This design was run with modified .lib files in place of the original ASAP7 PDK's. Gate delays, capacitances and power were changed (see the excerpt below), so these are not the results of the original ASAP7. The PDK's .lef, .gds and wire RC files are unchanged.

[src/rtl/vis_frame_sequencer.sv]
// Visibility datapath sequencer: tracks ping-pong IQ bank occupancy and sweeps
// read address / time slot over each full bank, then drains and releases it.
module vis_frame_sequencer #(
  parameter int COUNT = 15,
  parameter int ADDR  = 4,
  parameter int TRATE = 30,
  parameter int TBITS = 5,
  parameter int DRAIN = 4,
  parameter int DBITS = 3
) (
  input  logic             clock_i,
  input  logic             reset_i,
  input  logic             enable_i,
  input  logic             clear_i,
  input  logic             bank_rdy_i,
  output logic             bank_free_o,
  output logic             rd_en_o,
  output logic             rd_bank_o,
  output logic [ADDR-1:0]  rd_addr_o,
  output logic [TBITS-1:0] slot_o,
  output logic             cor_enable_o,
  output logic             cor_first_o,
  output logic             cor_last_o,
  output logic             frame_o,
  output logic             busy_o,
  output logic [1:0]       full_o,
  output logic             overrun_o
);

  localparam logic [1:0] S_IDLE    = 2'd0;
  localparam logic [1:0] S_RUN     = 2'd1;
  localparam logic [1:0] S_DRAIN   = 2'd2;
  localparam logic [1:0] S_RELEASE = 2'd3;

  localparam logic [ADDR-1:0]  ADDR_LAST  = ADDR'(COUNT - 1);
  localparam logic [TBITS-1:0] SLOT_LAST  = TBITS'(TRATE - 1);
  localparam logic [DBITS-1:0] DRAIN_LAST = DBITS'(DRAIN - 1);

  logic [1:0]       state_reg, state_next;
  logic [ADDR-1:0]  addr_reg, addr_next;
  logic [TBITS-1:0] slot_reg, slot_next;
  logic [DBITS-1:0] drain_reg, drain_next;
  logic             bank_reg, bank_next;
  logic [1:0]       full_reg, full_next;
  logic             overrun_reg, overrun_next;
  logic             cor_enable_reg, cor_first_reg, cor_last_reg;
  logic             reading, releasing, overrun_set;

  assign reading   = (state_reg == S_RUN);
  assign releasing = (state_reg == S_RELEASE);

  // Occupancy: a release and a completed bank in the same cycle cancel out.
  always_comb begin
    full_next = full_reg;
    case ({bank_rdy_i, releasing})
      2'b10:   full_next = (full_reg == 2'd2) ? 2'd2 : full_reg + 2'd1;
      2'b01:   full_next = full_reg - 2'd1;
      default: full_next = full_reg;
    endcase
  end

  assign overrun_set  = bank_rdy_i && !releasing && (full_reg == 2'd2);
  assign overrun_next = overrun_set ? 1'b1 : (clear_i ? 1'b0 : overrun_reg);

  always_comb begin
    state_next = state_reg;
    addr_next  = addr_reg;
    slot_next  = slot_reg;
    drain_next = drain_reg;
    bank_next  = bank_reg;
    case (state_reg)
      S_IDLE: begin
        if ((full_reg != 2'd0) && enable_i) state_next = S_RUN;
      end
      S_RUN: begin
        if (addr_reg == ADDR_LAST) begin
          addr_next = '0;
          if (slot_reg == SLOT_LAST) begin
            slot_next  = '0;
            state_next = S_DRAIN;
          end else begin
            slot_next = slot_reg + TBITS'(1);
          end
        end else begin
          addr_next = addr_reg + ADDR'(1);
        end
      end
      S_DRAIN: begin
        if (drain_reg == DRAIN_LAST) begin
          drain_next = '0;
          state_next = S_RELEASE;
        end else begin
          drain_next = drain_reg + DBITS'(1);
        end
      end
      S_RELEASE: begin
        bank_next  = ~bank_reg;
        // Uses post-release occupancy so a queued bank starts without an IDLE cycle.
        state_next = ((full_next != 2'd0) && enable_i) ? S_RUN : S_IDLE;
      end
      default: state_next = S_IDLE;
    endcase
  end

  always_ff @(posedge clock_i or posedge reset_i) begin
    if (reset_i) begin
      state_reg      <= S_IDLE;
      addr_reg       <= '0;
      slot_reg       <= '0;
      drain_reg      <= '0;
      bank_reg       <= 1'b0;
      full_reg       <= 2'd0;
      overrun_reg    <= 1'b0;
      cor_enable_reg <= 1'b0;
      cor_first_reg  <= 1'b0;
      cor_last_reg   <= 1'b0;
    end else begin
      state_reg      <= state_next;
      addr_reg       <= addr_next;
      slot_reg       <= slot_next;
      drain_reg      <= drain_next;
      bank_reg       <= bank_next;
      full_reg       <= full_next;
      overrun_reg    <= overrun_next;
      cor_enable_reg <= reading;
      cor_first_reg  <= reading && (addr_reg == '0);
      cor_last_reg   <= reading && (addr_reg == ADDR_LAST);
    end
  end

  assign bank_free_o  = releasing;
  assign rd_en_o      = reading;
  assign rd_bank_o    = bank_reg;
  assign rd_addr_o    = addr_reg;
  assign slot_o       = slot_reg;
  assign cor_enable_o = cor_enable_reg;
  assign cor_first_o  = cor_first_reg;
  assign cor_last_o   = cor_last_reg;
  assign frame_o      = reading || (state_reg == S_DRAIN);
  assign busy_o       = (state_reg != S_IDLE);
  assign full_o       = full_reg;
  assign overrun_o    = overrun_reg;

endmodule

[config.mk]
export PLATFORM = asap7
export DESIGN_NAME = vis_frame_sequencer
export DESIGN_NICKNAME = d
export VERILOG_FILES = /design/src/rtl/vis_frame_sequencer.sv
export SDC_FILE = /design/constraint.sdc
export NUM_CORES = 1
export LEC_CHECK = 0
export ABC_AREA = 0
export BUFFER_PORTS_ARGS = -buffer_cell BUFx4_ASAP7_75t_R
export CAP_MARGIN = 20
export CORE_MARGIN = 1
export CORE_UTILIZATION = 49
export CORNER = TC
export DETAILED_ROUTE_END_ITERATION = 16
export PLACE_DENSITY = 0.76
export SETUP_SLACK_MARGIN = 15.0
export SYNTH_ARGS = -nofsm -noshare
export SYNTH_HDL_FRONTEND = slang
export SYNTH_SLANG_ARGS = --single-unit
export TC_NLDM_LIB_FILES = /design/modified/asap7sc7p5t_AO_RVT_TT_nldm_211120.lib /design/modified/asap7sc7p5t_INVBUF_RVT_TT_nldm_220122.lib /design/modified/asap7sc7p5t_OA_RVT_TT_nldm_211120.lib /design/modified/asap7sc7p5t_SIMPLE_RVT_TT_nldm_211120.lib /design/modified/asap7sc7p5t_SEQ_RVT_TT_nldm_220123.lib
[constraint.sdc]
# times in ps, capacitances in fF
create_clock -name clock_i -period 184 [get_ports clock_i]
set_input_delay 9.2 -clock clock_i [delete_from_list [all_inputs] [get_ports clock_i]]
set_output_delay 9.2 -clock clock_i [all_outputs]
set_load 1 [all_outputs]
[asap7_excerpts/config.mk]
# From asap7/config.mk (excerpt)
# The design's config.mk overrides what is set with ?=.
export DONT_USE_CELLS          = *x1p*_ASAP7* *xp*_ASAP7*
export DONT_USE_CELLS          += SDF* ICG*
export IO_PLACER_H             ?= M4
export IO_PLACER_V             ?= M5
export MIN_ROUTING_LAYER       ?= M2
export MIN_CLK_ROUTING_LAYER   ?= M4
export MAX_ROUTING_LAYER       ?= M7
[asap7_excerpts/tech.lef]
# From asap7/lef/asap7_tech_1x_201209.lef (excerpt)
LAYER M2
  TYPE ROUTING ;
  DIRECTION HORIZONTAL ;
  WIDTH 0.018 ;
  PITCH 0.045 0.036 ;
END M2
LAYER M3
  TYPE ROUTING ;
  DIRECTION VERTICAL ;
  PITCH 0.036 ;
  WIDTH 0.018 ;
END M3
LAYER M4
  TYPE ROUTING ;
  DIRECTION HORIZONTAL ;
  PITCH 0.048 ;
  WIDTH 0.024 ;
END M4
LAYER M5
  TYPE ROUTING ;
  DIRECTION VERTICAL ;
  PITCH 0.048 ;
  WIDTH 0.024 ;
END M5
LAYER M6
  TYPE ROUTING ;
  DIRECTION HORIZONTAL ;
  PITCH 0.064 ;
  WIDTH 0.032 ;
END M6
LAYER M7
  TYPE ROUTING ;
  DIRECTION VERTICAL ;
  PITCH 0.064 ;
  WIDTH 0.032 ;
  TYPE ROUTING ;
  DIRECTION VERTICAL ;
END M7
# From asap7/lef/asap7sc7p5t_28_R_1x_220121a.lef (excerpt)
SITE asap7sc7p5t
  CLASS CORE ;
  SIZE 0.054 BY 0.270 ;
END asap7sc7p5t
[asap7_excerpts/setRC.tcl]
# From asap7/setRC.tcl (excerpt)
# Resistance in kohm and capacitance in fF, per um of wire. Final timing uses extracted values instead.
set_layer_rc -layer M2 -resistance 4.62311E-02 -capacitance 1.84542E-01
set_layer_rc -layer M3 -resistance 3.63251E-02 -capacitance 1.53955E-01
set_layer_rc -layer M4 -resistance 2.03083E-02 -capacitance 1.89434E-01
set_layer_rc -layer M5 -resistance 1.93005E-02 -capacitance 1.71593E-01
set_layer_rc -layer M6 -resistance 1.18619E-02 -capacitance 1.76146E-01
set_layer_rc -layer M7 -resistance 1.25311E-02 -capacitance 1.47030E-01
set_wire_rc -signal -resistance 3.23151E-02 -capacitance 1.73323E-01
set_wire_rc -clock -resistance 5.13971E-02 -capacitance 1.44549E-01
[asap7_excerpts/modified/cells.lib]
/* modified .lib: these are not the original PDK's values */
/* An excerpt, not the whole library; the values are the modified ones that the flow read. Cells:
   for some kinds of gate, the type with the most total area after synthesis of run 1. Some cells of
   the worst setup path after synthesis of run 1 are included. Delay tables are given for some arcs
   of that path, cut to the rows and columns near its slews and loads. Of an arc's conditions, only
   those that set its delay on the path are kept. The other tables are samples, cut to their first
   index points. All files have the units and conditions of the first. Other cells, attributes and
   tables are omitted. */
/* /design/modified/asap7sc7p5t_AO_RVT_TT_nldm_211120.lib (modified) */
library (asap7sc7p5t_AO_RVT_TT_nldm_211120) {
  delay_model : table_lookup;
  capacitive_load_unit (1,ff);
  leakage_power_unit : "1pW";
  time_unit : "1ps";
  voltage_unit : "1V";
  input_threshold_pct_fall : 50;
  input_threshold_pct_rise : 50;
  nom_voltage : 0.7;
  output_threshold_pct_fall : 50;
  output_threshold_pct_rise : 50;
  slew_lower_threshold_pct_fall : 10;
  slew_lower_threshold_pct_rise : 10;
  slew_upper_threshold_pct_fall : 90;
  slew_upper_threshold_pct_rise : 90;
  lu_table_template (delay_template_7x7_x1) {
    variable_1 : input_net_transition;
    variable_2 : total_output_net_capacitance;
  }
  power_lut_template (power_template_7x7_x1) {
    variable_1 : input_transition_time;
    variable_2 : total_output_net_capacitance;
  }
  cell (AO21x1_ASAP7_75t_R) {
    area : 0.08748;
    leakage_power () {
      value : 202.626;
    }
    pin (Y) {
      direction : output;
      function : "(A1 * A2) + (B)";
      internal_power () {
        related_pin : "B";
        when : "(!A1 * !A2)";
        rise_power (power_template_7x7_x1) {
          index_1 ("5, 10, 20");
          index_2 ("0.72, 1.44");
          values ( \
            "0.0707504, 0.0735882", \
            "0.0678384, 0.0705159", \
            "0.0649852, 0.0672418" \
          );
        }
      }
    }
    pin (A1) {
      direction : input;
      capacitance : 0.733953;
      rise_capacitance : 0.733953;
      fall_capacitance : 0.722672;
    }
    pin (A2) {
      direction : input;
      capacitance : 0.752426;
      rise_capacitance : 0.752426;
      fall_capacitance : 0.751885;
    }
    pin (B) {
      direction : input;
      capacitance : 0.753373;
      rise_capacitance : 0.745153;
      fall_capacitance : 0.753373;
    }
  }
  cell (AOI22x1_ASAP7_75t_R) {
    area : 0.1458;
    pin (Y) {
      direction : output;
      function : "(!A1 * !B1) + (!A1 * !B2) + (!A2 * !B1) + (!A2 * !B2)";
      timing () {
        related_pin : "B1";
        timing_sense : negative_unate;
        timing_type : combinational;
        when : "(!A1 * A2 * B2)";
        cell_rise (delay_template_7x7_x1) {
          index_1 ("10, 20, 40");
          index_2 ("0.72, 1.44");
          values ( \
            "11.4515, 13.7817", \
            "13.6222, 16.0092", \
            "17.0376, 19.7987" \
          );
        }
      }
    }
    pin (A1) {
      direction : input;
      capacitance : 1.41405;
      rise_capacitance : 1.41405;
      fall_capacitance : 1.39087;
    }
    pin (A2) {
      direction : input;
      capacitance : 1.59122;
      rise_capacitance : 1.59114;
      fall_capacitance : 1.59122;
    }
    pin (B1) {
      direction : input;
      capacitance : 1.29024;
      rise_capacitance : 1.29024;
      fall_capacitance : 1.289;
    }
    pin (B2) {
      direction : input;
      capacitance : 1.48018;
      rise_capacitance : 1.46169;
      fall_capacitance : 1.48018;
    }
  }
}
/* /design/modified/asap7sc7p5t_INVBUF_RVT_TT_nldm_220122.lib (modified) */
library (asap7sc7p5t_INVBUF_RVT_TT_nldm_211120) {
  lu_table_template (delay_template_7x7_x1) {
    variable_1 : input_net_transition;
    variable_2 : total_output_net_capacitance;
  }
  power_lut_template (power_template_7x7_x1) {
    variable_1 : input_transition_time;
    variable_2 : total_output_net_capacitance;
  }
  cell (BUFx3_ASAP7_75t_R) {
    area : 0.08748;
    leakage_power () {
      value : 489.08;
    }
    pin (Y) {
      direction : output;
      function : "A";
      timing () {
        related_pin : "A";
        timing_sense : positive_unate;
        timing_type : combinational;
        cell_rise (delay_template_7x7_x1) {
          index_1 ("5, 10");
          index_2 ("1.44, 2.88, 5.76");
          values ( \
            "13.4956, 15.6138, 19.3286", \
            "15.055, 17.1627, 20.8752" \
          );
        }
      }
    }
    pin (A) {
      direction : input;
      capacitance : 0.87513;
      rise_capacitance : 0.87513;
      fall_capacitance : 0.875097;
    }
  }
  cell (INVx1_ASAP7_75t_R) {
    area : 0.04374;
    leakage_power () {
      value : 63.9485;
    }
    pin (Y) {
      direction : output;
      function : "!A";
      timing () {
        related_pin : "A";
        timing_sense : negative_unate;
        timing_type : combinational;
        cell_rise (delay_template_7x7_x1) {
          index_1 ("5, 10");
          index_2 ("0.72, 1.44, 2.88");
          values ( \
            "6.07829, 8.6603, 13.7064", \
            "7.65544, 10.222, 15.2354" \
          );
        }
      }
      internal_power () {
        related_pin : "A";
        rise_power (power_template_7x7_x1) {
          index_1 ("5, 10, 20");
          index_2 ("0.72, 1.44");
          values ( \
            "0.0923978, 0.0948153", \
            "0.0883401, 0.0906209", \
            "0.0869174, 0.0883591" \
          );
        }
      }
    }
    pin (A) {
      direction : input;
      capacitance : 0.805906;
      rise_capacitance : 0.805906;
      fall_capacitance : 0.805541;
    }
  }
}
/* /design/modified/asap7sc7p5t_OA_RVT_TT_nldm_211120.lib (modified) */
library (asap7sc7p5t_OA_RVT_TT_nldm_211120) {
  lu_table_template (delay_template_7x7_x1) {
    variable_1 : input_net_transition;
    variable_2 : total_output_net_capacitance;
  }
  cell (OA21x2_ASAP7_75t_R) {
    area : 0.10206;
    leakage_power () {
      value : 218.721;
    }
    pin (Y) {
      direction : output;
      function : "(A1 * B) + (A2 * B)";
      timing () {
        related_pin : "A1";
        timing_sense : positive_unate;
        timing_type : combinational;
        cell_rise (delay_template_7x7_x1) {
          index_1 ("5, 10, 20");
          index_2 ("1.44, 2.88");
          values ( \
            "23.9798, 28.1725", \
            "25.7088, 29.8987", \
            "29.4722, 33.5984" \
          );
        }
      }
    }
    pin (A1) {
      direction : input;
      capacitance : 0.582418;
      rise_capacitance : 0.574502;
      fall_capacitance : 0.582418;
    }
    pin (A2) {
      direction : input;
      capacitance : 0.614136;
      rise_capacitance : 0.61312;
      fall_capacitance : 0.614136;
    }
    pin (B) {
      direction : input;
      capacitance : 0.601287;
      rise_capacitance : 0.601287;
      fall_capacitance : 0.593367;
    }
  }
}
/* /design/modified/asap7sc7p5t_SIMPLE_RVT_TT_nldm_211120.lib (modified) */
library (asap7sc7p5t_SIMPLE_RVT_TT_nldm_211120) {
  lu_table_template (delay_template_7x7_x1) {
    variable_1 : input_net_transition;
    variable_2 : total_output_net_capacitance;
  }
  cell (AND3x1_ASAP7_75t_R) {
    area : 0.08748;
    leakage_power () {
      value : 235.778;
    }
    pin (Y) {
      direction : output;
      function : "(A * B * C)";
      timing () {
        related_pin : "A";
        timing_sense : positive_unate;
        timing_type : combinational;
        cell_rise (delay_template_7x7_x1) {
          index_1 ("5, 10, 20");
          index_2 ("0.72, 1.44, 2.88");
          values ( \
            "19.9319, 23.3739, 29.2603", \
            "21.1111, 24.5961, 30.4149", \
            "23.7192, 27.1041, 32.9802" \
          );
        }
      }
    }
    pin (A) {
      direction : input;
      capacitance : 0.772579;
      rise_capacitance : 0.771724;
      fall_capacitance : 0.772579;
    }
    pin (B) {
      direction : input;
      capacitance : 0.72445;
      rise_capacitance : 0.72445;
      fall_capacitance : 0.708842;
    }
    pin (C) {
      direction : input;
      capacitance : 0.7235;
      rise_capacitance : 0.7235;
      fall_capacitance : 0.706453;
    }
  }
  cell (NAND2x1_ASAP7_75t_R) {
    area : 0.08748;
    leakage_power () {
      value : 184.296;
    }
    pin (Y) {
      direction : output;
      function : "(!A) + (!B)";
      timing () {
        related_pin : "A";
        timing_sense : negative_unate;
        timing_type : combinational;
        cell_rise (delay_template_7x7_x1) {
          index_1 ("5, 10");
          index_2 ("0.72, 1.44");
          values ( \
            "11.311, 14.542", \
            "13.1808, 16.5179" \
          );
        }
      }
    }
    pin (A) {
      direction : input;
      capacitance : 1.35655;
      rise_capacitance : 1.35655;
      fall_capacitance : 1.30694;
    }
    pin (B) {
      direction : input;
      capacitance : 1.35675;
      rise_capacitance : 1.35471;
      fall_capacitance : 1.35675;
    }
  }
  cell (NOR2x1_ASAP7_75t_R) {
    area : 0.08748;
    leakage_power () {
      value : 113.247;
    }
    pin (Y) {
      direction : output;
      function : "(!A * !B)";
      timing () {
        related_pin : "A";
        timing_sense : negative_unate;
        timing_type : combinational;
        cell_rise (delay_template_7x7_x1) {
          index_1 ("5, 10");
          index_2 ("0.72, 1.44");
          values ( \
            "5.98252, 7.79102", \
            "6.95173, 8.77451" \
          );
        }
      }
    }
    pin (A) {
      direction : input;
      capacitance : 1.2517;
      rise_capacitance : 1.20468;
      fall_capacitance : 1.2517;
    }
    pin (B) {
      direction : input;
      capacitance : 1.27147;
      rise_capacitance : 1.27147;
      fall_capacitance : 1.26839;
    }
  }
  cell (OR3x1_ASAP7_75t_R) {
    area : 0.08748;
    leakage_power () {
      value : 121.507;
    }
    pin (Y) {
      direction : output;
      function : "(A) + (B) + (C)";
      timing () {
        related_pin : "A";
        timing_sense : positive_unate;
        timing_type : combinational;
        cell_fall (delay_template_7x7_x1) {
          index_1 ("10, 20, 40, 80");
          index_2 ("1.44, 2.88, 5.76");
          values ( \
            "24.9127, 29.7679, 38.2153", \
            "27.2592, 32.1085, 40.562", \
            "31.8129, 36.7146, 45.1453", \
            "38.5823, 43.6226, 52.3684" \
          );
        }
      }
    }
    pin (A) {
      direction : input;
      capacitance : 0.839943;
      rise_capacitance : 0.839943;
      fall_capacitance : 0.836965;
    }
    pin (B) {
      direction : input;
      capacitance : 0.785348;
      rise_capacitance : 0.769275;
      fall_capacitance : 0.785348;
    }
    pin (C) {
      direction : input;
      capacitance : 0.785754;
      rise_capacitance : 0.768182;
      fall_capacitance : 0.785754;
    }
  }
  cell (OR4x1_ASAP7_75t_R) {
    area : 0.10206;
    pin (Y) {
      direction : output;
      function : "(A) + (B) + (C) + (D)";
      timing () {
        related_pin : "D";
        timing_sense : positive_unate;
        timing_type : combinational;
        cell_fall (delay_template_7x7_x1) {
          index_1 ("10, 20, 40");
          index_2 ("0.72, 1.44");
          values ( \
            "30.9014, 34.2291", \
            "32.4302, 35.775", \
            "35.2282, 38.5633" \
          );
        }
      }
    }
    pin (A) {
      direction : input;
      capacitance : 0.846568;
      rise_capacitance : 0.846568;
      fall_capacitance : 0.841347;
    }
    pin (B) {
      direction : input;
      capacitance : 0.783634;
      rise_capacitance : 0.768325;
      fall_capacitance : 0.783634;
    }
    pin (C) {
      direction : input;
      capacitance : 0.777843;
      rise_capacitance : 0.762581;
      fall_capacitance : 0.777843;
    }
    pin (D) {
      direction : input;
      capacitance : 0.805469;
      rise_capacitance : 0.787805;
      fall_capacitance : 0.805469;
    }
  }
  cell (OR5x2_ASAP7_75t_R) {
    area : 0.13122;
    pin (Y) {
      direction : output;
      function : "(A) + (B) + (C) + (D) + (E)";
      timing () {
        related_pin : "E";
        timing_sense : positive_unate;
        timing_type : combinational;
        cell_fall (delay_template_7x7_x1) {
          index_1 ("20, 40");
          index_2 ("2.88, 5.76");
          values ( \
            "52.4356, 59.0857", \
            "55.0455, 61.7075" \
          );
        }
      }
    }
    pin (A) {
      direction : input;
      capacitance : 0.734289;
      rise_capacitance : 0.734289;
      fall_capacitance : 0.731245;
    }
    pin (B) {
      direction : input;
      capacitance : 0.666659;
      rise_capacitance : 0.650205;
      fall_capacitance : 0.666659;
    }
    pin (C) {
      direction : input;
      capacitance : 0.66404;
      rise_capacitance : 0.647297;
      fall_capacitance : 0.66404;
    }
    pin (D) {
      direction : input;
      capacitance : 0.666196;
      rise_capacitance : 0.648314;
      fall_capacitance : 0.666196;
    }
    pin (E) {
      direction : input;
      capacitance : 0.718794;
      rise_capacitance : 0.699638;
      fall_capacitance : 0.718794;
    }
  }
  cell (TIEHIx1_ASAP7_75t_R) {
    area : 0.04374;
    leakage_power () {
      value : 1.47308;
    }
    pin (H) {
      direction : output;
      function : "1";
    }
  }
  cell (XNOR2x2_ASAP7_75t_R) {
    area : 0.16038;
    leakage_power () {
      value : 473.074;
    }
    pin (Y) {
      direction : output;
      function : "(A * B) + (!A * !B)";
      timing () {
        related_pin : "A";
        timing_sense : positive_unate;
        timing_type : combinational;
        when : "B";
        cell_rise (delay_template_7x7_x1) {
          index_1 ("5, 10, 20");
          index_2 ("1.44, 2.88, 5.76");
          values ( \
            "17.205, 20.1086, 25.0949", \
            "18.1121, 21.0153, 26.0027", \
            "19.8784, 22.772, 27.7408" \
          );
        }
      }
    }
    pin (A) {
      direction : input;
      capacitance : 1.01156;
      rise_capacitance : 1.00713;
      fall_capacitance : 1.01156;
    }
    pin (B) {
      direction : input;
      capacitance : 0.977962;
      rise_capacitance : 0.977962;
      fall_capacitance : 0.869201;
    }
  }
}
/* /design/modified/asap7sc7p5t_SEQ_RVT_TT_nldm_220123.lib (modified) */
library (asap7sc7p5t_SEQ_RVT_TT_nldm_220123) {
  lu_table_template (delay_template_7x7) {
    variable_1 : input_net_transition;
    variable_2 : total_output_net_capacitance;
  }
  power_lut_template (passive_power_template_7x1) {
    variable_1 : input_transition_time;
  }
  cell (DFFASRHQNx1_ASAP7_75t_R) {
    area : 0.37908;
    leakage_power () {
      value : 429.947;
    }
    pin (QN) {
      direction : output;
      function : "IQN";
      timing () {
        related_pin : "CLK";
        timing_sense : non_unate;
        timing_type : rising_edge;
        cell_fall (delay_template_7x7) {
          index_1 ("5, 10, 20");
          index_2 ("1.44, 2.88, 5.76");
          values ( \
            "40.6931, 47.0513, 56.4517", \
            "41.9005, 48.2618, 57.6621", \
            "44.2518, 50.6143, 60.0164" \
          );
        }
      }
    }
    pin (CLK) {
      direction : input;
      capacitance : 0.523076;
      rise_capacitance : 0.523076;
      fall_capacitance : 0.521038;
      internal_power () {
        when : "(!D * !RESETN * !SETN * !QN)";
        rise_power (passive_power_template_7x1) {
          index_1 ("5, 10");
          values ( \
            "0.19225, 0.190158" \
          );
        }
      }
    }
    pin (D) {
      direction : input;
      capacitance : 0.634697;
      rise_capacitance : 0.634697;
      fall_capacitance : 0.631393;
    }
    pin (RESETN) {
      direction : input;
      capacitance : 0.835963;
      rise_capacitance : 0.835963;
      fall_capacitance : 0.833176;
    }
    pin (SETN) {
      direction : input;
      capacitance : 1.21978;
      rise_capacitance : 1.21728;
      fall_capacitance : 1.21978;
    }
    ff (IQN,IQNN) {
      clear : "!SETN";
      clocked_on : "CLK";
      next_state : "!D";
      preset : "!RESETN";
    }
  }
}
The following results are with the modified .lib, not the original.
# Yosys cells after proc, flatten, opt, wreduce, memory -nomap -nowiden
# Index checks and enable logic that the tools add are counted.
# op_classes
addsub	5
n_mul	0
div	0
magnitude_cmp	0
n_eq_ne	13
n_shift	0
muxes	13
n_bitwise	1
n_reduce_logical	16
# ops
op	count
2-bit 2-to-1 mux	5
2-bit == test (second input constant)	4
2-bit case mux with 4 select lines	1
2-bit nonzero test	4
1-bit logical AND	6
5-bit by 1-bit adder with 5-bit output (second input constant)	1
5-bit == test (second input constant)	1
5-bit 2-to-1 mux	1
4-bit by 1-bit adder with 4-bit output (second input constant)	1
2-bit by 1-bit == test with 1-bit output (second input constant)	2
4-bit == test (second input constant)	1
4-bit logical NOT	1
4-bit 2-to-1 mux	1
2-bit by 1-bit != test with 1-bit output (second input constant)	2
2-bit != test (second input constant)	2
2-bit case mux with 2 select lines	1
4-bit AND reduction	1
3-bit by 1-bit adder with 3-bit output (second input constant)	1
3-bit by 2-bit == test with 1-bit output (second input constant)	1
1-bit 2-to-1 mux	3
3-bit 2-to-1 mux	1
2-bit by 1-bit adder with 2-bit output (second input constant)	1
2-bit logical NOT	1
2-bit AND reduction	1
4 further kinds	4
# word_totals
reg_bits	21
latch_bits	0
ram_bits	0
romBits	0
input_bits	5
output_inout_bits	20
elab_cells	58
memories	0

# Logic depth before layout (Yosys ltp)
# Gate-level depths: netlist of run 1.
# depth
depth_word	7
ltp_mapped	7
depth_no_buf	5

# Worst setup path after synthesis of run 1
# No wires, ideal clock.
# synth_timing
path_type	register -> register
startpoint	reg addr_reg[1] (netlist: rd_addr_o[1])
endpoint	reg slot_reg[4] (netlist: slot_o[4])
setup_time_ps	16.6
arrival_time_ps	195.0
path_slack_ps	-27.6
path_stages_with_launch	5
synth_period_minus_slack_ps	211.6
path_cell_list	DFFASRHQNx1 > OR3x1 > OR5x2 > OR4x1 > AOI22x1
# synth_via
elab_chain_cells	2
# synth_rtl
item	line_no	text
start: declaration	40	logic [ADDR-1:0] addr_reg, addr_next;
start signal: assignment	119	addr_reg <= addr_next;
4-bit == test	76	if (addr_reg == ADDR_LAST) begin
2-bit AND reduction (no line)	n/a	
end signal: assignment	120	slot_reg <= slot_next;
end: declaration	41	logic [TBITS-1:0] slot_reg, slot_next;
# No other way between the ends.
# A chain may end at the register's enable or synchronous reset.

# Worst setup path after layout of run 1
# layout_timing
startpoint	reg state_reg[1]
endpoint	out frame_o
# layout_via
elab_chain_cells	2
# layout_rtl
item	line_no	text
start: declaration	39	logic [1:0] state_reg, state_next;
start signal: assignment	118	state_reg <= state_next;
2-bit by 1-bit == test with 1-bit output / 2-bit == test (equally long branches)	49, 139	
1-bit logical OR *	139	assign frame_o = reading || (state_reg == S_DRAIN);
end: declaration	24	output logic frame_o,
# Every way passes the cells marked *; elsewhere a longest branch is shown, timed or not.

# The excerpt's cells in the synthesized netlist of run 1
# synth_cells_by_type
cell	count	total_area_um2
DFFASRHQNx1	21	7.961
INVx1	20	0.875
AO21x1	9	0.787
XNOR2x2	4	0.642
OA21x2	6	0.612
OR3x1	6	0.525
AND3x1	4	0.350
OR4x1	3	0.306
NOR2x1	3	0.262
BUFx3	2	0.175
NAND2x1	2	0.175
AOI22x1	1	0.146
OR5x2	1	0.131
TIEHIx1	1	0.044
types not in the excerpt (15)	26	2.931
total	109	15.921

# Worst setup path after synthesis of run 1, arc by arc
# No wires, ideal clock.
# synth_launch
path_type	register -> register
launch_clk_at_ps	0.0
# synth_arcs
cell	pins	edges	input_transition_ps	load_cap_fF	arc_delay_ps
DFFASRHQNx1	CLK to QN	rise to fall	0.0	5.10	53.1
OR3x1	A to Y	fall to fall	36.6	2.95	36.1
OR5x2	E to Y	fall to fall	22.1	4.94	57.5
OR4x1	D to Y	fall to fall	27.2	1.29	36.1
AOI22x1	B1 to Y	fall to rise	15.0	0.63	12.3
# synth_capture
arrival_time_ps	195.0
t_required_ps	167.4
path_slack_ps	-27.6

The following results are with the modified .lib, not the original.
==> impl_metrics.ini, run 1 <==
[worst_setup_path]
cp_data_arrival_time_ps = 192
critPathCaptureType = primary output
r2r-start = state_reg[1]
cp-start-kind = flop
worst-path-max-fanout = 4
rrSetupSlack_ps = -10
reg2reg_depth = 4
cp.depth = 5
crit_path_max_incr_delay_ps = 64
critPathLaunch = state_reg[1]
cp_num_buf_inv = 3
timing.rr.end = slot_o[4]
required_ps = 175
timing.critical_path.max_delay_family = flip-flops
crit_path_end = frame_o
slowest_stage = DFFASRHQNx1
critPathKind = reg -> out
path_cells = INVx2 > BUFx3 > AND2x4 > OR2x2 > BUFx6f

[timing]
period_needed_ps = 202
skew_ps = 4.87
holdWs_ps = -0.543
rsz0062_at_grt = yes
drv_slew = 0
setup_viol = 14
max_slew_margin_pct = 81.1
setup_tns_ps = -82.5
worst_slack_ps = -17.5
post-route-period-util_pct = 110
worst_pin_slew_ps = 60.5
finalHoldViolCount = 5
fmax_ghz = 4.96

[die]
dieHeight_um = 7.70
core_region_area_um2 = 30.6
initial_core_util_pct = 52.0
io_pins = 25
fp.dieW_um = 7.70
rows = 20
fp.dieArea_um2 = 59.3

[run]
cap_viol_max_count = 0

[routing]
avgRoutedWirePerCell_um = 1.38
routed_wl_um = 304
drt_iter0_drc = 13
route.detailed.drc = 0
via_count = 1241
viasPerCell = 5.64
drtPass1Iterations = 2
antenna_left = 0

[grt]
first_global_vias = 1162
grt_max_degree = 22
grt_util_m3_pct = 13.8
use_m4_pct = 2.40
grt_overflow = 0
globalRouteTotalUtil_pct = 6.41
use_m2_pct = 12.2
grt_pass1_wl_um = 486
top_usage_layer = M3

[finish]
largest_reg_flops = 5
syn_to_final_growth_pct = 45.9
drive_above_1_share_pct = 45.6
fin_util_pct = 75.9
layout.nets = 186
fillers = 157
fin_area_um2 = 23.2
stdcell_count = 220
diodes = 0

[placed_design]
hpwl_um = 238
routabilityCongestion = 0.518
port_buffers = 24
dp.cells = 209
place_area_um2 = 21.9

[clocking]
cts_tree = done
numCtsBuffers = 3
clk_pin_slew_ps = 35
cts.path.max_buffers = 2
clockRootBuffer = BUFx2
htree_levels = 1
clk_latency_ps = 44
clock-sinks = 21

[power]
p_clk_share_pct = 11.9
power_density_mw_per_mm2 = 23200
swShare_pct = 45.8
ir_worst_vdd_mv = 14.2
power.switching_uw = 246
p_leak_nw = 40.6
pwr-share-seq_pct = 26.4
power_frac_comb_pct = 61.7
total_power_uw = 538
p_int_uw = 291

[run_status]
status = complete, but fails checks
violations = hold timing, setup timing

[yosys]
synthArstFlopShare_pct = 100
postSynthAreaPerCell_um2 = 0.146
yosysTopAreaCellShare_pct = 50.0
synth_seq_cells = 21
ys.flop_type = DFFASRHQNx1
synth_area_leaders = DFFASRHQNx1 (50%), INVx1 (5.5%), AO21x1 (4.9%)
syn-instance-count = 109
netlist_area_um2 = 15.9
yosysTopAreaCell = DFFASRHQNx1
seq_area_frac_synth_pct = 50.0
ys_types = 29
yosysWarnings = 1

[worst_hold_path]
hp-class = in -> async
[cells in the final DEF, fill, tap and decap left out, types with 5 or more instances in the layout]
cell type	n
INVx2	5
DFFASRHQNx1	21
OR3x1	6
BUFx6f	5
AO21x1	9
BUFx3	23
INVx1	17
TIEHIx1	21
BUFx4	22
OA21x2	6
BUFx2	5
[worst min-delay path by stage]
stage / startpoint / endpoint
global route: reset_i / full_o[1]
floorplan: clear_i / overrun_o
finish: reset_i / slot_o[1]
detailed placement: clear_i / overrun_o
global placement: clear_i / overrun_o
CTS: reset_i / full_o[1]
[final cells by class]
type / count / area [um2] / area share (%)
Inverter: 23 / 1.11 / 4.77
Tap cell: 40 / 1.17 / 5.02
Tie cell: 21 / 0.919 / 3.95
Timing Repair Buffer: 51 / 5.06 / 21.8
Multi-Input combinational cell: 60 / 6.72 / 28.9
Clock buffer: 4 / 0.292 / 1.26
Sequential cell: 21 / 7.96 / 34.3
[tightest hold or removal path: cells and delay by family]
| kind | cells | cell delay (ps) |
|---|---|---|
| buffers and inverters | 3 | 59 |
[power groups by stage]
stage	logic [mW]	clock network (mW)	registers, mW
finish	0.332	0.0640	0.142
CTS	0.320	0.0643	0.142
global route	0.346	0.0682	0.144
floorplan	0.169	0	0.157
global placement	0.297	0	0.145
detailed placement	0.301	0	0.146
[what timing repair did]
action | 4_1_cts | 5_1_grt
hold buffers | 1 | 0
resized for setup | 10 | 3
pin swaps | 6 | 6
hold endpoints to repair | 1 | 0
setup buffers | 3 | 3
setup endpoints to repair | 19 | 18
[cells in the mapped netlist, types with 3 or more instances]
library cell	instances
OAI21x1	4
DFFASRHQNx1	21
XNOR2x2	4
AND3x1	4
AO21x1	9
NOR2x1	3
INVx2	3
AND4x1	3
OR4x1	3
OA21x2	6
OR3x1	6
INVx1	20
[through the flow]
step / setup slack, ps / hold slack, ps
floorplan: -17.8 / 19.2
global placement: -2.62 / 39.2
detailed placement: -5.32 / 39.9
CTS: -18.5 / 0.00426
global route: -23.1 / 0.0962
finish: -17.5 / -0.543
[per-layer routing]
metal / part of all wire [%] / wire length, um / up-vias
M1: - / - / 481
M2: 36 / 109 / 677
M3: 51 / 155 / 64
M4: 8.2 / 25 / 19
M5: 4.6 / 14 / 0
M6: 0 / 0 / 0
M7: 0 / 0 / -
[cell families (layout without fill, tap and decap cells)]
group           Yosys count  in the layout  synth area share, %
simple gates             28             28                 17.5
buf+inv                  27             78                 9.07
compound gates           26             26                 17.1
flops                    21             21                 50.0
xor+xnor                  6              6                 6.04
other cells               1             21                0.275
Note: power is estimated with default switching activity, not from simulation.
==> run 2: changes to the inputs <==
--- a/config.mk
+++ b/config.mk
@@ -8,11 +8,14 @@
 export ABC_AREA = 0
 export BUFFER_PORTS_ARGS = -buffer_cell BUFx4_ASAP7_75t_R
 export CAP_MARGIN = 20
+export CELL_PAD_IN_SITES_DETAIL_PLACEMENT = 0
+export CELL_PAD_IN_SITES_GLOBAL_PLACEMENT = 1
 export CORE_MARGIN = 1
-export CORE_UTILIZATION = 49
+export CORE_UTILIZATION = 39
 export CORNER = TC
 export DETAILED_ROUTE_END_ITERATION = 16
-export PLACE_DENSITY = 0.76
+export PLACE_DENSITY_LB_ADDON = 0.1
+export RECOVER_POWER = 25
 export SETUP_SLACK_MARGIN = 15.0
 export SYNTH_ARGS = -nofsm -noshare
 export SYNTH_HDL_FRONTEND = slang
The following results are with the modified .lib, not the original.
==> run 2 against run 1 <==
  * The run ends with setup timing unresolved
  * Routed wire length up 0.66%
  * Sequential share of layout area down 0.53 points
  * Combinational power about the same
  * Total power up 0.60%
  * Critical path type unchanged
  * Highest routed layer unchanged
==> impl_metrics.ini, run 2 (synthesized netlist as in run 1, its figures left out) <==
[run_status]
status = complete, but fails checks
violations = setup timing

[timing]
rsz0062_at_grt = yes
finalHoldViolCount = 0
worst_pin_slew_ps = 93.3
fmax_ghz = 4.84
max_slew_margin_pct = 70.9
drv_slew = 0
worst_slack_ps = -22.8
post-route-period-util_pct = 112
skew_ps = 4.31
period_needed_ps = 207
setup_viol = 13
holdWs_ps = 8.27

[grt]
grt_overflow = 0
use_m4_pct = 2.10
grt_util_m3_pct = 11.4
top_usage_layer = M2
first_global_vias = 1189
grt_pass1_wl_um = 513
globalRouteTotalUtil_pct = 5.80
use_m2_pct = 12.7
grt_max_degree = 12

[worst_setup_path]
required_ps = 175
slowest_stage = DFFASRHQNx1
critPathKind = reg -> out
path_cells = NAND2x2 > INVx2 > BUFx6f > OR2x2 > BUFx6f
worst-path-max-fanout = 4
cp-start-kind = flop
critPathCaptureType = primary output
cp_data_arrival_time_ps = 198
cp_common_cell = BUFx6f
crit_path_max_incr_delay_ps = 65

[die]
rows = 23
io_pins = 25
dieHeight_um = 8.39
initial_core_util_pct = 40.6
fp.dieW_um = 8.39
fp.dieArea_um2 = 70.4
core_region_area_um2 = 39.2

[placed_design]
routabilityCongestion = 0.496
hpwl_um = 242
pre_cts_ws_ps = -15.7
port_buffers = 24
dp.cells = 214
place_area_um2 = 22.0

[routing]
avgRoutedWirePerCell_um = 1.35
routed_wl_um = 306
drtPass1Iterations = 2
drt_iter0_drc = 13
viasPerCell = 5.41
route.detailed.drc = 0
via_count = 1227
antenna_left = 0

[clocking]
cts.path.max_buffers = 2
clk_latency_ps = 44
numCtsBuffers = 3
htree_levels = 1
clockRootBuffer = BUFx2
cts_tree = done
clk_pin_slew_ps = 35
clock-sinks = 21

[finish]
stdcell_count = 227
largest_reg_flops = 5
seq_area_um2 = 7.96
drive_above_1_share_pct = 48.1
fin_util_pct = 60.1
diodes = 0
most-common-layout-cells = DFFASRHQNx1 (21), TIEHIx1 (21), BUFx4 (21)
fin_area_um2 = 23.6
fillers = 223
layout.nets = 187
syn_to_final_growth_pct = 48.2
multiInputGateArea_um2 = 6.78

[worst_hold_path]
hp-class = in -> async

[run]
cap_viol_max_count = 0

[power]
p_leak_nw = 40.9
power_density_mw_per_mm2 = 22900
ir_worst_vdd_mv = 7.44
run 2: cell types whose count changed in the layout (fill, tap and decap cells not counted), moves of 2 or more:
cell   previous run  this run
BUFx2             5         8
BUFx3            23        20
INVx2             5         8
INVx1            17        15
run 2: through the flow:
step                      TNS, ps  power (mW)
final                        -100       0.541
after global routing         -157       0.564
after CTS                   -99.7       0.541
after detailed placement    -51.7       0.443
after global placement      -38.4       0.439
after floorplan             -45.2       0.327
run 2: area by class of cell:
type,instances,area share [%]
tie,21,3.89
tap,46,5.69
clock buffer,4,1.24
sequential,21,33.7
inverter,23,4.76
multi-input combinational,60,28.7
timing repair buffer,52,21.9
run 2: metal layers:
metal,routed length [um],vias up
M1,-,483
M2,123,676
M3,152,52
M4,18,16
M5,12,0
M6,0,0
M7,0,-
run 2: timing repair:
| item | in CTS | in global routing |
|---|---|---|
| hold buffers | 2 | 1 |
| pin swaps | 9 | 5 |
| gates resized for setup | 13 | 5 |
| endpoints found under the hold margin | 11 | 1 |
| endpoints found under the setup margin | 19 | 19 |
| gates cloned | 0 | 0 |
| setup buffers | 6 | 2 |
run 2: worst max-delay path, delay by kind of cell (launching register included):
kind / cells / cell delay (ps)
AND/OR/NAND/NOR: 2 / 44
flip-flops: 1 / 65
buffers and inverters: 3 / 43
run 2: final timing paths:
kind / startpoint / slack [ps] / cells past startpoint / endpoint
max: state_reg[1] / -23 / 5 / frame_o
max reg2reg: state_reg[1] / -15 / 7 / rd_addr_o[2]
min in group clock_i: enable_i / 10 / 4 / state_reg[0]
min: reset_i / 8 / 3 / full_o[1]
min reg2reg: overrun_o / 51 / 2 / overrun_o
max in group asynchronous: reset_i / 104 / 4 / rd_addr_o[2]
run 2: power by group:
group	total [mW]	switching, mW	internal (mW)
sequential	0.143	0.0288	0.114
combinational	0.333	0.174	0.159
clock	0.0655	0.0463	0.0192
==> run 3: changes to the inputs <==
--- a/config.mk
+++ b/config.mk
@@ -11,8 +11,9 @@
 export CELL_PAD_IN_SITES_DETAIL_PLACEMENT = 0
 export CELL_PAD_IN_SITES_GLOBAL_PLACEMENT = 1
 export CORE_MARGIN = 1
-export CORE_UTILIZATION = 39
+export CORE_UTILIZATION = 47
 export CORNER = TC
+export CTS_CLUSTER_DIAMETER = 10
 export DETAILED_ROUTE_END_ITERATION = 16
 export PLACE_DENSITY_LB_ADDON = 0.1
 export RECOVER_POWER = 25
==> constraint.sdc (replaced) <==
# times in ps, capacitances in fF
create_clock -name clock_i -period 250 [get_ports clock_i]
set_input_delay 12.5 -clock clock_i [delete_from_list [all_inputs] [get_ports clock_i]]
set_output_delay 12.5 -clock clock_i [all_outputs]
set_load 1 [all_outputs]
The following results are with the modified .lib, not the original.
==> run 3 against run 2 <==
  * The flow now finishes without violations
  * Global-route usage is 0.17 points higher
  * Sequential power shrank 17%
  * Sequential share of layout area grew 4.5 points
  * Critical path depth up 1
  * Design area decreased by 12%
  * Count of clock-buffer cells in the layout unchanged
  * First-iteration DRC count grew 100%
  * Worst setup slack better by 46 ps
  * Routed wire length fell by 11%
  * Core utilization increased by 3.4 points
  * Clock skew increased by 0.35 ps
  * Critical endpoint unchanged
==> impl_metrics.ini, run 3 (synthesized netlist as in run 1, its figures left out) <==
[run_status]
status = complete, no violations

[grt]
first_global_vias = 1130
grt_pass1_wl_um = 464
grt_max_degree = 22
grt_overflow = 0
globalRouteTotalUtil_pct = 5.97

[timing]
drv_slew = 0
max_slew_margin_pct = 46.4
rsz0062_at_grt = no
skew_ps = 4.66
finalHoldViolCount = 0
setup_viol = 0
fmax_ghz = 4.41
period_needed_ps = 227
post-route-period-util_pct = 90.6
worst_pin_slew_ps = 171
setup_tns_ps = 0

[finish]
fillers = 189
largest_reg_flops = 5
layout.nets = 164
fin_area_um2 = 20.8
fin_util_pct = 63.5
final_common_cell = BUFx4
seq_area_um2 = 7.96
syn_to_final_growth_pct = 30.7
most-common-layout-cells = BUFx4 (24), DFFASRHQNx1 (21), TIEHIx1 (21)
multiInputGateArea_um2 = 6.47
drive_above_1_share_pct = 35.4
stdcell_count = 200
diodes = 0

[run]
cap_viol_max_count = 0

[worst_setup_path]
critPathCaptureType = primary output
reg2reg_depth = 4
cp-start-kind = flop
cp_data_arrival_time_ps = 214
crit_path_end = frame_o
worst-path-max-fanout = 8
timing.rr.end = slot_o[4]
rrSetupSlack_ps = 33
required_ps = 238
critPathKind = reg -> out
r2r-start = rd_addr_o[2]
critPathLaunch = state_reg[0]

[clocking]
clock-sinks = 21
clk_pin_slew_ps = 34
numCtsBuffers = 3
htree_levels = 1
cts_tree = done
clockRootBuffer = BUFx2
cts.path.max_buffers = 2
clk_latency_ps = 44

[power]
p_clk_share_pct = 13.4
power_frac_comb_pct = 52.4
total_power_uw = 345
p_int_uw = 184
pwr-share-seq_pct = 34.3
swShare_pct = 46.8
ir_worst_vdd_mv = 8.67
power.switching_uw = 161
p_leak_nw = 29.1
power_density_mw_per_mm2 = 16600

[routing]
drt_iter0_drc = 26
via_count = 1131
antenna_left = 0
drtPass1Iterations = 2
routed_wl_um = 272
viasPerCell = 5.66
avgRoutedWirePerCell_um = 1.36
route.detailed.drc = 0

[die]
io_pins = 25
fp.dieArea_um2 = 61.2
initial_core_util_pct = 48.6
core_region_area_um2 = 32.8
dieHeight_um = 7.82
rows = 21
fp.dieW_um = 7.82

[placed_design]
port_buffers = 24
hpwl_um = 217
routabilityCongestion = 0.497
place_area_um2 = 20.3
dp.cells = 194

[worst_hold_path]
hp-class = in -> reg
==> run 3: cell count changes in the layout (fill, tap and decap cells not counted), sizes merged <==
cell  before  now
BUF       56   33
==> run 3: critical path, stage by stage (launching register included) <==
cell and delay, ps:
DFFASRHQNx1 51, INVx2 14, NAND2x2 20, INVx2 15, BUFx3 25, OR2x2 21, BUFx4 22
==> run 3: routing by layer <==
layer  vias up  wire length, um  track usage [%]
M7           -                0                0
M6           0                0                0
M5           0               16             2.95
M4          17               24             2.01
M3          71              136             12.4
M2         606               95             12.0
M1         437                -                -
==> run 3: area by class of cell <==
| cell class | count | share of cell area (%) |
|---|---|---|
| clock buffer | 4 | 1.40 |
| tap | 42 | 5.89 |
| tie | 21 | 4.41 |
| sequential | 21 | 38.3 |
| timing repair buffer | 29 | 13.8 |
| inverter | 23 | 5.12 |
| multi-input combinational | 60 | 31.1 |
==> run 3: repair_timing <==
item	CTS	global route
gates resized for setup	1	0
hold buffers	1	0
endpoints found under the setup margin	2	0
setup buffers	1	0
endpoints found under the hold margin	1	0
==> run 3: worst min-delay path by stage <==
stage | startpoint | endpoint | slack [ps] | depth (start not counted)
final | clear_i | overrun_o | 6 | 4
after global routing | clear_i | overrun_o | 5 | 4
after CTS | clear_i | overrun_o | 5 | 4
after detailed placement | clear_i | overrun_o | 43 | 3
after global placement | clear_i | overrun_o | 43 | 3
after floorplan | clear_i | overrun_o | 22 | 2
==> run 3: power by group through the flow <==
| stage | logic, mW | registers [mW] | clock network [mW] |
|---|---|---|---|
| after floorplan | 0.123 | 0.116 | 0 |
| after global placement | 0.180 | 0.119 | 0 |
| after detailed placement | 0.181 | 0.120 | 0 |
| after CTS | 0.183 | 0.118 | 0.0482 |
| after global routing | 0.190 | 0.120 | 0.0502 |
| final | 0.181 | 0.118 | 0.0461 |
==> run 3: through the flow <==
step	hold WS (ps)	setup slack, ps
final	5.97	23.4
after global routing	5.44	15.6
after CTS	5.07	22.1
after detailed placement	43.0	34.8
after global placement	42.7	37.9
after floorplan	22.5	38.4
